### config.mk
export PLATFORM = ihp-sg13g2
export DESIGN_NAME = collatz_inverse_search
export DESIGN_NICKNAME = d
export VERILOG_FILES = /design/src/rtl/collatz_inverse_search.sv
export SDC_FILE = /design/constraint.sdc
export NUM_CORES = 1
export LEC_CHECK = 0
export ABC_AREA = 1
export ABC_CLOCK_PERIOD_IN_PS = 4100
export BUFFER_PORTS_ARGS = -buffer_cell sg13g2_buf_4
export CELL_PAD_IN_SITES_DETAIL_PLACEMENT = 1
export CELL_PAD_IN_SITES_GLOBAL_PLACEMENT = 1
export CORE_ASPECT_RATIO = 0.7
export CORE_UTILIZATION = 45
export DETAILED_ROUTE_END_ITERATION = 8
export PLACE_DENSITY = 0.88
export SKIP_CTS_REPAIR_TIMING = 1
export SLEW_MARGIN = 15
export SYNTH_ARGS = -nofsm -noshare
export SYNTH_HDL_FRONTEND = slang
export SYNTH_SLANG_ARGS = --single-unit
### constraint.sdc
create_clock -name clk -period 4.1 [get_ports clk]
set_input_delay 0.205 -clock clk [delete_from_list [all_inputs] [get_ports clk]]
set_output_delay 0.205 -clock clk [all_outputs]
set_load 0.01 [all_outputs]
### src/rtl/collatz_inverse_search.sv
// Collatz inverse search: finds the smallest N in [1, N_MAX] whose Collatz
// step count equals K. The search runs one Collatz operation per cycle. A
// candidate is dropped as soon as its step count passes K, or when 3n+1 does
// not fit in W bits.
module collatz_inverse_search #(
  parameter int unsigned W     = 16,
  parameter int unsigned N_MAX = 1000
) (
  input  logic         clk,
  input  logic         rst,
  input  logic         start,
  input  logic [7:0]   k_in,
  output logic [W-1:0] n_out,
  output logic         busy,
  output logic         done,
  output logic         fail
);

  typedef enum logic [2:0] {
    StIdle, StLoad, StStep, StCheck, StNext, StDone, StFail
  } state_e;

  localparam logic [W-1:0] NMax  = W'(N_MAX);
  localparam logic [W-1:0] One   = W'(1);
  // Largest trajectory value that still fits in W bits.
  localparam logic [W+1:0] Limit = {2'b00, {W{1'b1}}};

  state_e         state_q, state_d;
  logic [7:0]     k_q, k_d;
  logic [7:0]     cnt_q, cnt_d;
  logic [W-1:0]   cand_q, cand_d;
  logic [W-1:0]   n_q, n_d;
  logic [W-1:0]   n_out_q, n_out_d;
  logic [W+1:0]   triple;
  logic [7:0]     cnt_inc;

  // 3n+1 is formed as n + 2n + 1 at W+2 bits, so an overflow is visible.
  assign triple  = {2'b00, n_q} + {1'b0, n_q, 1'b0} + {{(W+1){1'b0}}, 1'b1};
  assign cnt_inc = (cnt_q == 8'hFF) ? cnt_q : cnt_q + 8'd1;

  // Next-state logic and datapath updates for the search FSM.
  always_comb begin
    state_d = state_q;
    k_d     = k_q;
    cnt_d   = cnt_q;
    cand_d  = cand_q;
    n_d     = n_q;
    n_out_d = n_out_q;
    unique case (state_q)
      StIdle, StDone, StFail: begin
        if (start) begin
          k_d     = k_in;
          cand_d  = One;
          n_out_d = '0;
          state_d = StLoad;
        end
      end
      StLoad: begin
        n_d     = cand_q;
        cnt_d   = 8'd0;
        state_d = StStep;
      end
      StStep: begin
        if (n_q == One) begin
          state_d = StCheck;
        end else if (cnt_q == k_q) begin
          // The count has already reached K and n is not 1, so this candidate cannot match.
          state_d = StNext;
        end else if (n_q[0]) begin
          if (triple > Limit) begin
            state_d = StNext;
          end else begin
            n_d   = triple[W-1:0];
            cnt_d = cnt_inc;
          end
        end else begin
          n_d   = n_q >> 1;
          cnt_d = cnt_inc;
        end
      end
      StCheck: begin
        if (cnt_q == k_q) begin
          n_out_d = cand_q;
          state_d = StDone;
        end else begin
          state_d = StNext;
        end
      end
      StNext: begin
        if (cand_q == NMax) begin
          n_out_d = '0;
          state_d = StFail;
        end else begin
          cand_d  = cand_q + One;
          state_d = StLoad;
        end
      end
      default: state_d = StIdle;
    endcase
  end

  // State and datapath registers with synchronous active-high reset.
  always_ff @(posedge clk) begin
    if (rst) begin
      state_q <= StIdle;
      k_q     <= '0;
      cnt_q   <= '0;
      cand_q  <= '0;
      n_q     <= '0;
      n_out_q <= '0;
    end else begin
      state_q <= state_d;
      k_q     <= k_d;
      cnt_q   <= cnt_d;
      cand_q  <= cand_d;
      n_q     <= n_d;
      n_out_q <= n_out_d;
    end
  end

  // Status outputs are decoded directly from the state.
  always_comb begin
    busy  = (state_q == StLoad) || (state_q == StStep) ||
            (state_q == StCheck) || (state_q == StNext);
    done  = (state_q == StDone);
    fail  = (state_q == StFail);
    n_out = n_out_q;
  end

endmodule
# Yosys cells after proc, flatten, opt, wreduce, memory -nomap -nowiden
# Index checks and enable logic that the tools add are counted.
[word_totals]
ff_bits = 67
in_bits = 11
output_inout_bits = 19
[classes]
addsub = 4
n_lt_le_gt_ge = 1
n_eq_ne = 19
n_mux = 26
n_reduce_logical = 14
[op_table]
columns = ["cell", "n"]
rows = [
  ["two-way mux 16 bit", 9],
  ["case mux 16 bit (2 select lines)", 2],
  ["case mux 16 bit (3 select lines)", 1],
  ["two-way mux 8 bit", 5],
  ["adder 16 x 17 -> 18 bit", 1],
  ["adder 18 x 1 -> 18 bit (second input constant)", 1],
  ["greater-than comparator 18 x 16 -> 1 bit (second input constant)", 1],
  ["two-way mux 3 bit", 6],
  ["adder 16 x 1 -> 16 bit (second input constant)", 1],
  ["equality test 16 x 1 -> 1 bit (second input constant)", 1],
  ["equality test 16 x 10 -> 1 bit (second input constant)", 1],
  ["case mux 8 bit (2 select lines)", 1],
  ["case mux 3 bit (5 select lines)", 1],
  ["inequality test 2 bit (second input constant)", 6],
  ["equality test 3 bit (second input constant)", 3],
  ["AND reduction 3 bit", 3],
  ["adder 8 x 1 -> 8 bit (second input constant)", 1],
  ["equality test 8 bit", 1],
  ["equality test 8 bit (second input constant)", 1],
  ["inequality test 4 bit (second input constant)", 2],
  ["AND reduction 4 bit", 2],
  ["equality test 3 x 2 -> 1 bit (second input constant)", 2],
  ["nonzero test 2 bit", 2],
  ["equality test 3 x 1 -> 1 bit (second input constant)", 1],
  ["other kinds (7)", 9],
]

# Longest topological paths before layout
# Gate-level depths: netlist of run 1.
[logic_depth]
word_depth = 8
depth_mapped = 22
depth_no_buf = 19

# Least setup slack after synthesis of run 1
# No wires, ideal clock.
[synth_timing]
path_kind = "reg2reg"
from = "register n_q[3]"
to = "register n_q[15]"
arrival_time_ns = 1.650
path_slack_ns = 2.329
path_stages_with_launch = 22
path_buffers = 4
cell_sequence = "dfrbpq_1 buf_16 xor2_1 nand3_1 nand2_2 nand3_1 nand2_2 nand3_1 nand2_2 nand2_2 nand2_2 nand3_1 nand2_2 nand3_1 nand3_1 nand3_1 buf_4 nand2_2 buf_8 buf_16 a21oi_2 nor2b_2"
[synth_between]
elab_chain_cells = 7
elab_cells_between_ends = 12
[synth_lines]
columns = ["element", "line", "source"]
rows = [
  ["from (decl)", "32", "logic [W-1:0] n_q, n_d;"],
  ["from (signal assigned)", "116", "n_q <= n_d;"],
  ["parallel branches: the longest is 7 deep, another holds adder 16 x 17 -> 18 bit", "n/a", ""],
]
# Parallel ways; which one is timed is not known. The select of a mux whose other input is x is not followed.
# A chain may end at the register's enable or synchronous reset.

# Final worst setup path of run 1
[layout_timing]
from = "register n_q[3]"
to = "register n_q[6]"
# Same word-level chain as after synthesis.

==> results of run 1 <==
## placed cells by master (no fill, tap or decap)
master,instances
a22oi_1,2
nand3_1,30
inv_1,74
buf_4,29
nor4_1,3
nor2_1,71
buf_16,16
nor3_1,40
nand2_2,21
nor2_2,4
inv_2,2
nand4_1,5
nand2b_1,6
xor2_1,18
and2_1,2
buf_8,1
nor2b_2,11
tiehi,67
and3_1,2
a221oi_1,1
a21oi_2,10
dfrbpq_1,67
nand3b_1,1
nand2_1,63
a21oi_1,46
buf_1,30
xnor2_1,12
nor2b_1,17
o21ai_1,56
## worst max-delay path: cells and delay by family, from the launching register on
family,cells,cell delay [ns]
compound gates,1,0.11
xor+xnor,1,0.18
simple gates,15,1.48
buf+inv,2,0.44
flops,1,0.28
## worst paths after layout
path                  startpoint                     end  slack, ns  depth (start not counted)
max          n_q[3]$_SDFFE_PP0P_     n_q[6]$_SDFFE_PP0P_       1.49                         19
min                          rst  n_out[13]$_SDFFE_PP0P_       0.08                          2
max reg2reg  n_q[3]$_SDFFE_PP0P_     n_q[6]$_SDFFE_PP0P_       1.49                         19
min reg2reg  k_q[4]$_SDFFE_PP0P_     k_q[4]$_SDFFE_PP0P_       0.30                          2
## logic make-up (layout without fill, tap and decap cells)
kind of cell	count (synthesis)	count (layout)	share of synthesized area
AO/OA/AOI/OAI	115	115	0.1344
XOR/XNOR	30	30	0.05289
buffers and inverters	102	152	0.1252
flip-flops	67	67	0.3986
other	1	67	0.0008815
AND/OR/NAND/NOR	276	276	0.2880
## power by group
part	internal (mW)	total (mW)	switching, mW
Combinational	0.346	0.903	0.558
Sequential	1.08	1.17	0.0875
Clock	0.594	0.855	0.261
## flip-flops by register name (all words and copies together) (netlist names)
register,cells
cand_q,16
cnt_q,8
k_q,8
n_out,16
n_q,16
state_q,3
## layout make-up
type	count	area (sq um)	area share
multi-input cells	421	3914	0.4125
clock inverters	13	70.76	0.007458
inverters	63	346.6	0.03653
repair buffers	59	638.7	0.06732
tie cells	67	486.3	0.05125
flip-flops and latches	67	3282	0.3460
clock buffers	17	749.3	0.07898
## metal layers
layer   share of wire  vias to the layer above  routed length (um)
Metal1              -                     2117                   -
Metal2           0.51                     1828                9119
Metal3           0.45                      105                8016
Metal4          0.038                        0                 677
Metal5              0                        -                   0
==> results.cfg, run 1 <==
[yosys]
post_synth_main_area_contributors = dfrbpq_1 40%, nor2_1 6.3%, o21ai_1 6.2%
yosysWarnings = 1
synth_top_area_cell = dfrbpq_1
synth_cell_types = 29
dominantRegCellSynth = dfrbpq_1
yosys-top-cells-count = 71 x nor2_1, 67 x dfrbpq_1, 63 x nand2_1
syn_inst = 591
yosysMostFrequentCell = nor2_1
syn_area_sq_mm = 0.008234
ys_seq_area_frac = 0.3986
synth.top_cell.area_share = 0.3986
synth.avg_cell_area_sq_um = 13.93
ys_ff_latch = 67

[timing]
worstMarginPinSlew_ns = 0.4687
period_minus_slack_ns = 2.608
drv_fanout = 1
hold_viol_final = 0
fin_tns_setup_ns = 0
post-route-period-util = 0.6360
slew_headroom = 0.8131
whs_ns = 0.08099
slew_viol_final = 0
setup_violations = 0
rsz0062_at_grt = no
fmax_mhz = 383.5
fin_ws_ns = 1.492
clock_skew_ns = 0.02627

[grt]
use_metal2 = 0.2128
gr-total-overflow = 0
grt_use_metal4 = 0.002181
antenna_found_initial = 0
metal3_usage = 0.1374
grt_pass1_vias = 4363
grt_max_degree = 17
grt_pass1_wl_mm = 28.79
grt_usage = 0.08579
gr-max-usage-layer = Metal2

[worst_hold_path]
min_path_type = in2reg

[drt]
first_pass_iters = 4
drt_iter0_drc = 265
route.detailed.drc = 0
totalWireLength_mm = 17.81
num_vias = 4050
ant_nets = 0
routedWlPerCell_um = 25.20
via_per_inst = 5.728

[placement]
place_congestion = 0.4966
place_hpwl_mm = 13.35
placed_area_sq_mm = 0.008667
io_buffers = 29
place_ws_ns = 1.578
placed_cells = 677

[die]
die_y_um = 148.2
row_count = 29
core_sq_mm = 0.01768
chipWidth_um = 196.7
initial_core_util = 0.4657
dieArea_sq_mm = 0.02914
io_pins = 30
tap-cell-count = 0

[worst_setup_path]
critPathKind = reg2reg
start_kind = register
cp_slowest_cell = nand3_1
crit_required_ns = 4.27
worstPathMaxFanout = 8
critical_path.max_stage_delay_ns = 0.31
worstPathArrival_ns = 2.78
end_kind = register
worstPathCellList = xor2_1, nand3_1, nand2_2, nand3_1, nand2_2, nand3_1, nand2_2, nand2_2, nand2_2, nand3_1, nand2_2, nand3_1, nand3_1, nand3_1, nand2_2, buf_1, buf_1, a21oi_1, nor2b_1

[cts]
htreeDepth = 4
cts_buffer_depth = 2
cts_tree = built
root_buffer = buf_8
worstSkewPairLatency_ns = 0.31
cts_buffers = 17
path_clk_slew_ns = 0.03
cts.sinks = 67

[outcome]
violations = max-fanout violations
status = finished with violations

[cells_and_area]
nNetsFinal = 707
design_area_sq_mm = 0.009488
area_growth_pct = 15.23
antenna_cells = 0
final_cells = 707
fill_cells = 1281
drive_gt1_frac = 0.1330
post-route-util = 0.5366

[power]
power_density_mw_per_mm2 = 308.8
power_mw = 2.930
p_leak_nw = 486.1
irDropWorstVdd_v = 0.005492

[flow_run]
maxCapViolations = 0
No activity file was read; power rests on OpenSTA's default activity.
==> run 2, diff against run 1 <==
--- a/config.mk
+++ b/config.mk
@@ -5,15 +5,15 @@
 export SDC_FILE = /design/constraint.sdc
 export NUM_CORES = 1
 export LEC_CHECK = 0
-export ABC_AREA = 1
-export ABC_CLOCK_PERIOD_IN_PS = 4100
+export ABC_AREA = 0
+export ABC_CLOCK_PERIOD_IN_PS = 2250
 export BUFFER_PORTS_ARGS = -buffer_cell sg13g2_buf_4
 export CELL_PAD_IN_SITES_DETAIL_PLACEMENT = 1
 export CELL_PAD_IN_SITES_GLOBAL_PLACEMENT = 1
 export CORE_ASPECT_RATIO = 0.7
-export CORE_UTILIZATION = 45
+export CORE_UTILIZATION = 44
 export DETAILED_ROUTE_END_ITERATION = 8
-export PLACE_DENSITY = 0.88
+export PLACE_DENSITY = 0.89
 export SKIP_CTS_REPAIR_TIMING = 1
 export SLEW_MARGIN = 15
 export SYNTH_ARGS = -nofsm -noshare
==> constraint.sdc (replaced) <==
create_clock -name clk -period 2.25 [get_ports clk]
set_input_delay 0.1125 -clock clk [delete_from_list [all_inputs] [get_ports clk]]
set_output_delay 0.1125 -clock clk [all_outputs]
set_load 0.01 [all_outputs]
==> run 2 against run 1 <==
Worst hold slack lost 0.0015 ns. Non-clock buffer count grew 28. The run still ends with max-fanout violations unresolved. Final cell count grew 3.1%. Power grew 64%. Clock power grew 80%. Synthesized area grew 5.5%. Register-to-register slack lost 1.2 ns. First-iteration DRC count grew 49%. Routed wire length grew 20%. Critical endpoint is now cnt_q[3]$_SDFFE_PP0P_. Sequential share of layout area shrank 2.2 points. Critical path depth shrank 9.
==> results.cfg, run 2 <==
[worst_setup_path]
crit_required_ns = 2.41
worstPathArrival_ns = 2.13
r2r_cells = 10
end_kind = register
worstPathMaxFanout = 8
r2r_start = n_q[9]$_SDFFE_PP0P_
r2r_setup_slack_ns = 0.28
critPathKind = reg2reg
start_kind = register
r2r-end = cnt_q[3]$_SDFFE_PP0P_

[power]
irDropWorstVdd_v = 0.01075
power_density_mw_per_mm2 = 474.0
p_leak_nw = 525.3

[placement]
placed_area_sq_mm = 0.009281
place_congestion = 0.5051
placed_cells = 698
place_ws_ns = 0.3259
io_buffers = 29
place_hpwl_mm = 15.49

[worst_hold_path]
min_path_type = in2reg
min_path_cells = 3
min_to = k_q[7]$_SDFFE_PP0P_
worstHoldStart = k_in[7]

[timing]
fin_ws_ns = 0.2756
worstMarginPinSlew_ns = 0.6097
clock_skew_ns = 0.008630
whs_ns = 0.07945
setup_violations = 0
slew_viol_final = 0
slew_headroom = 0.7568
rsz0062_at_grt = no
drv_fanout = 1
post-route-period-util = 0.8775
hold_viol_final = 0
fmax_mhz = 506.5
period_minus_slack_ns = 1.974
fin_tns_setup_ns = 0

[drt]
drt_iter0_drc = 396
via_per_inst = 6.514
num_vias = 4749
first_pass_iters = 4
route.detailed.drc = 0
routedWlPerCell_um = 29.41
totalWireLength_mm = 21.44
ant_nets = 0

[cells_and_area]
nNetsFinal = 729
antenna_cells = 0
drive_gt1_frac = 0.08505
layout_common_cells = 67 x dfrbpq_1, 67 x tiehi, 59 x a21oi_1
area_growth_pct = 16.43
design_area_sq_mm = 0.01012
final_cells = 729

[grt]
grt_pass1_vias = 4865
metal3_usage = 0.1472
grt_max_degree = 17
gr-total-overflow = 0
use_metal2 = 0.2422
grt_pass1_wl_mm = 33.80
gr-max-usage-layer = Metal2
grt_use_metal4 = 0.002024
grt_usage = 0.09504
antenna_found_initial = 0

[yosys]
post_synth_main_area_contributors = dfrbpq_1 38%, a21oi_1 6.2%, o21ai_1 5.5%
syn_area_sq_mm = 0.008689
ys_ff_latch = 67
syn_inst = 609
ys_seq_area_frac = 0.3778
yosysMostFrequentCell = dfrbpq_1
dominantRegCellSynth = dfrbpq_1
yosysWarnings = 1
synth_cell_types = 38
synth_top_area_cell = dfrbpq_1
synth.top_cell.area_share = 0.3778
synth.avg_cell_area_sq_um = 14.27
yosys-top-cells-count = 67 x dfrbpq_1, 59 x a21oi_1, 53 x o21ai_1

[cts]
cts_buffers = 17
path_clk_slew_ns = 0.03
root_buffer = buf_8
cts_tree = built
worstSkewPairLatency_ns = 0.30
cts_buffer_depth = 2
cts.sinks = 67
htreeDepth = 4

[flow_run]
maxCapViolations = 0

[die]
tap-cell-count = 0
chipWidth_um = 203.0
die_y_um = 152.6
dieArea_sq_mm = 0.03097
io_pins = 30
initial_core_util = 0.4574
row_count = 30
core_sq_mm = 0.01900

[outcome]
violations = max-fanout violations
status = finished with violations
run 2: cell count changes after synthesis, sizes merged, moves of 13 or more:
cell / before / now
a221oi: 1 / 17
and2: 2 / 21
buf: 39 / 63
inv: 63 / 23
nand2: 84 / 41
nand2b: 6 / 27
nand3: 30 / 43
nor2: 75 / 53
nor2b: 28 / 7
nor3: 40 / 26
run 2: kinds of logic after synthesis:
logic type             after synthesis  share of synthesized area
flip-flops                          67                     0.3778
buffers and inverters               86                     0.1015
other                                1                  0.0008353
AND/OR/NAND/NOR                    264                     0.2725
multiplexers                        10                    0.02088
XOR/XNOR                            30                    0.05012
AO/OA/AOI/OAI                      151                     0.1764
run 2: worst max path at each step:
| stage | cells past startpoint | slack (ns) | from | to |
|---|---|---|---|---|
| 3_3_place_gp | 11 | 0.41 | n_q[4]$_SDFFE_PP0P_ | n_q[10]$_SDFFE_PP0P_ |
| 6_report | 10 | 0.28 | n_q[9]$_SDFFE_PP0P_ | cnt_q[3]$_SDFFE_PP0P_ |
| 3_5_place_dp | 11 | 0.33 | n_q[4]$_SDFFE_PP0P_ | n_q[10]$_SDFFE_PP0P_ |
| 4_1_cts | 11 | 0.30 | n_q[4]$_SDFFE_PP0P_ | n_q[10]$_SDFFE_PP0P_ |
| 2_1_floorplan | 11 | 0.84 | n_q[14]$_SDFFE_PP0P_ | cnt_q[1]$_SDFFE_PP0P_ |
| 5_1_grt | 8 | 0.10 | cand_q[8]$_SDFFE_PP0P_ | n_out[4]$_SDFFE_PP0P_ |
run 2: cell type report:
cell class,instances,area (sq um)
Tie cell,67,486.3
Sequential cell,67,3282
Timing Repair Buffer,87,852.8
Multi-Input combinational cell,455,4518
Fill cell,1358,8880
Inverter,23,157.9
Clock inverter,13,70.76
Clock buffer,17,749.3
run 2: per-layer routing:
| metal | routed length (um) | part of all wire |
|---|---|---|
| Metal5 | 0 | 0 |
| Metal4 | 1001 | 0.047 |
| Metal2 | 11090 | 0.52 |
| Metal3 | 9344 | 0.44 |
run 2: stage by stage:
step | utilization | power [mW]
detailed placement | 0.4885 | 3.208
floorplan | - | 2.984
CTS | 0.5317 | 4.789
global placement | 0.4885 | 3.152
global route | 0.5326 | 5.013
finish | 0.5326 | 4.796
run 2: critical path: stages, from the launching register on:
cell	delay, ns
dfrbpq_1	0.21
buf_1	0.20
o21ai_1	0.12
and2_1	0.14
o21ai_1	0.17
a21o_1	0.16
nor2_2	0.09
o21ai_1	0.32
buf_1	0.24
o21ai_1	0.11
nor2_1	0.10
run 2: power breakdown:
part,switching (mW),internal [mW],total [mW]
Sequential,0.0892,1.76,1.85
Clock,0.456,1.08,1.54
Combinational,0.888,0.525,1.41
Total,1.43,3.36,4.80
==> run 3, diff against run 2 <==
--- a/config.mk
+++ b/config.mk
@@ -9,11 +9,12 @@
 export ABC_CLOCK_PERIOD_IN_PS = 2250
 export BUFFER_PORTS_ARGS = -buffer_cell sg13g2_buf_4
 export CELL_PAD_IN_SITES_DETAIL_PLACEMENT = 1
-export CELL_PAD_IN_SITES_GLOBAL_PLACEMENT = 1
+export CELL_PAD_IN_SITES_GLOBAL_PLACEMENT = 2
 export CORE_ASPECT_RATIO = 0.7
-export CORE_UTILIZATION = 44
+export CORE_UTILIZATION = 37
+export CTS_BUF_LIST = sg13g2_buf_4 sg13g2_buf_8
 export DETAILED_ROUTE_END_ITERATION = 8
-export PLACE_DENSITY = 0.89
+export PLACE_DENSITY = 0.9
 export SKIP_CTS_REPAIR_TIMING = 1
 export SLEW_MARGIN = 15
 export SYNTH_ARGS = -nofsm -noshare
==> run 3 against run 2 <==
Routed wire length fell by 9.4%. Sequential power about the same. The flow still finishes with violations (max-fanout violations). Sequential share of layout area is 1.3 points higher. Combinational power is essentially flat. Global-route usage decreased by 2.0 points.
==> results.cfg, run 3 (synthesis gave the netlist of run 2 again) <==
[outcome]
status = finished with violations
violations = max-fanout violations

[die]
io_pins = 30
chipWidth_um = 218.2
tap-cell-count = 0
dieArea_sq_mm = 0.03561
row_count = 33
core_sq_mm = 0.02281
die_y_um = 163.2
initial_core_util = 0.3809

[placement]
place_congestion = 0.4898
placed_cells = 693
io_buffers = 29
place_ws_ns = 0.2268
place_hpwl_mm = 15.36

[cts]
worstSkewPairLatency_ns = 0.23
htreeDepth = 4
cts_buffer_depth = 2
path_clk_slew_ns = 0.03
cts_buffers = 17
cts.sinks = 67
cts_tree = built
root_buffer = buf_8

[timing]
clock_skew_ns = 0.004866
slew_viol_final = 0
slew_headroom = 0.8488
hold_viol_final = 0
post-route-period-util = 0.9092
whs_ns = 0.04378
fmax_mhz = 488.8
period_minus_slack_ns = 2.046
setup_violations = 0
rsz0062_at_grt = no
fin_tns_setup_ns = 0
drv_fanout = 1
fin_ws_ns = 0.2044
worstMarginPinSlew_ns = 0.3792

[worst_setup_path]
crit_required_ns = 2.35
critPathKind = reg2reg
critical_path.max_stage_delay_ns = 0.33
cp_top_family = compound AO/OA/AOI/OAI gates
crit_top_cell = buf_1
worstPathMaxFanout = 8
worstPathArrival_ns = 2.15
crit_buf_inv = 3
start_kind = register
cp_slowest_cell = nand4_1
worstPathCellList = buf_1, a22oi_1, nand2b_1, nand4_1, a21o_1, nor2_2, o21ai_1, buf_1, buf_1, o21ai_1, a21oi_1
end_kind = register

[flow_run]
maxCapViolations = 0

[grt]
grt_pass1_vias = 4901
grt_pass1_wl_mm = 31.69
gr-total-overflow = 0
antenna_found_initial = 0
grt_max_degree = 17
grt_usage = 0.07544

[drt]
ant_nets = 0
via_per_inst = 6.250
drt_iter0_drc = 279
totalWireLength_mm = 19.42
route.detailed.drc = 0
first_pass_iters = 4
num_vias = 4519
routedWlPerCell_um = 26.87

[cells_and_area]
nNetsFinal = 723
antenna_cells = 0
layout_common_cells = 67 x dfrbpq_1, 67 x tiehi, 59 x a21oi_1
area_growth_pct = 12.05
drive_gt1_frac = 0.08990
final_cells = 723
post-route-util = 0.4268

[worst_hold_path]
min_path_type = in2reg

[power]
power_density_mw_per_mm2 = 429.0
p_leak_nw = 782.2
irDropWorstVdd_v = 0.005269
## run 3: routing by layer
metal / vias to the layer above / wire [um] / GRT usage
Metal2: 2124 / 9768 / 0.1786
Metal4: 0 / 468 / 0.001268
Metal5: - / 0 / 0
Metal1: 2302 / - / -
Metal3: 93 / 9187 / 0.1278
## run 3: metrics by stage
| stage | power (mW) | instance area, sq um |
|---|---|---|
| floorplan | 2.984 | 9168 |
| global placement | 3.194 | 9264 |
| detailed placement | 3.242 | 9264 |
| CTS | 4.193 | 9736 |
| global route | 4.417 | 9736 |
| finish | 4.177 | 9736 |
## run 3: path summary, 6_finish.rpt
kind / cells after the start / endpoint / slack (ns) / start
setup / recovery: 11 / cnt_q[4]$_SDFFE_PP0P_ / 0.20 / n_q[5]$_SDFFE_PP0P_
hold / removal: 2 / n_out[14]$_SDFFE_PP0P_ / 0.04 / rst
setup reg to reg: 11 / cnt_q[4]$_SDFFE_PP0P_ / 0.20 / n_q[5]$_SDFFE_PP0P_
hold reg to reg: 2 / n_out[14]$_SDFFE_PP0P_ / 0.30 / n_out[14]$_SDFFE_PP0P_
## run 3: power breakdown
group | internal, mW | switching, mW
registers | 1.76 | 0.0896
clock network | 0.566 | 0.368
logic | 0.553 | 0.844
total | 2.88 | 1.30
## run 3: final cells by class
cell class	count	area (sq um)
fillers	1677	13080
multi-input cells	455	4518
flip-flops and latches	67	3282
repair buffers	81	820.1
tie cells	67	486.3
clock buffers	17	401.0
inverters	23	157.9
clock inverters	13	70.76
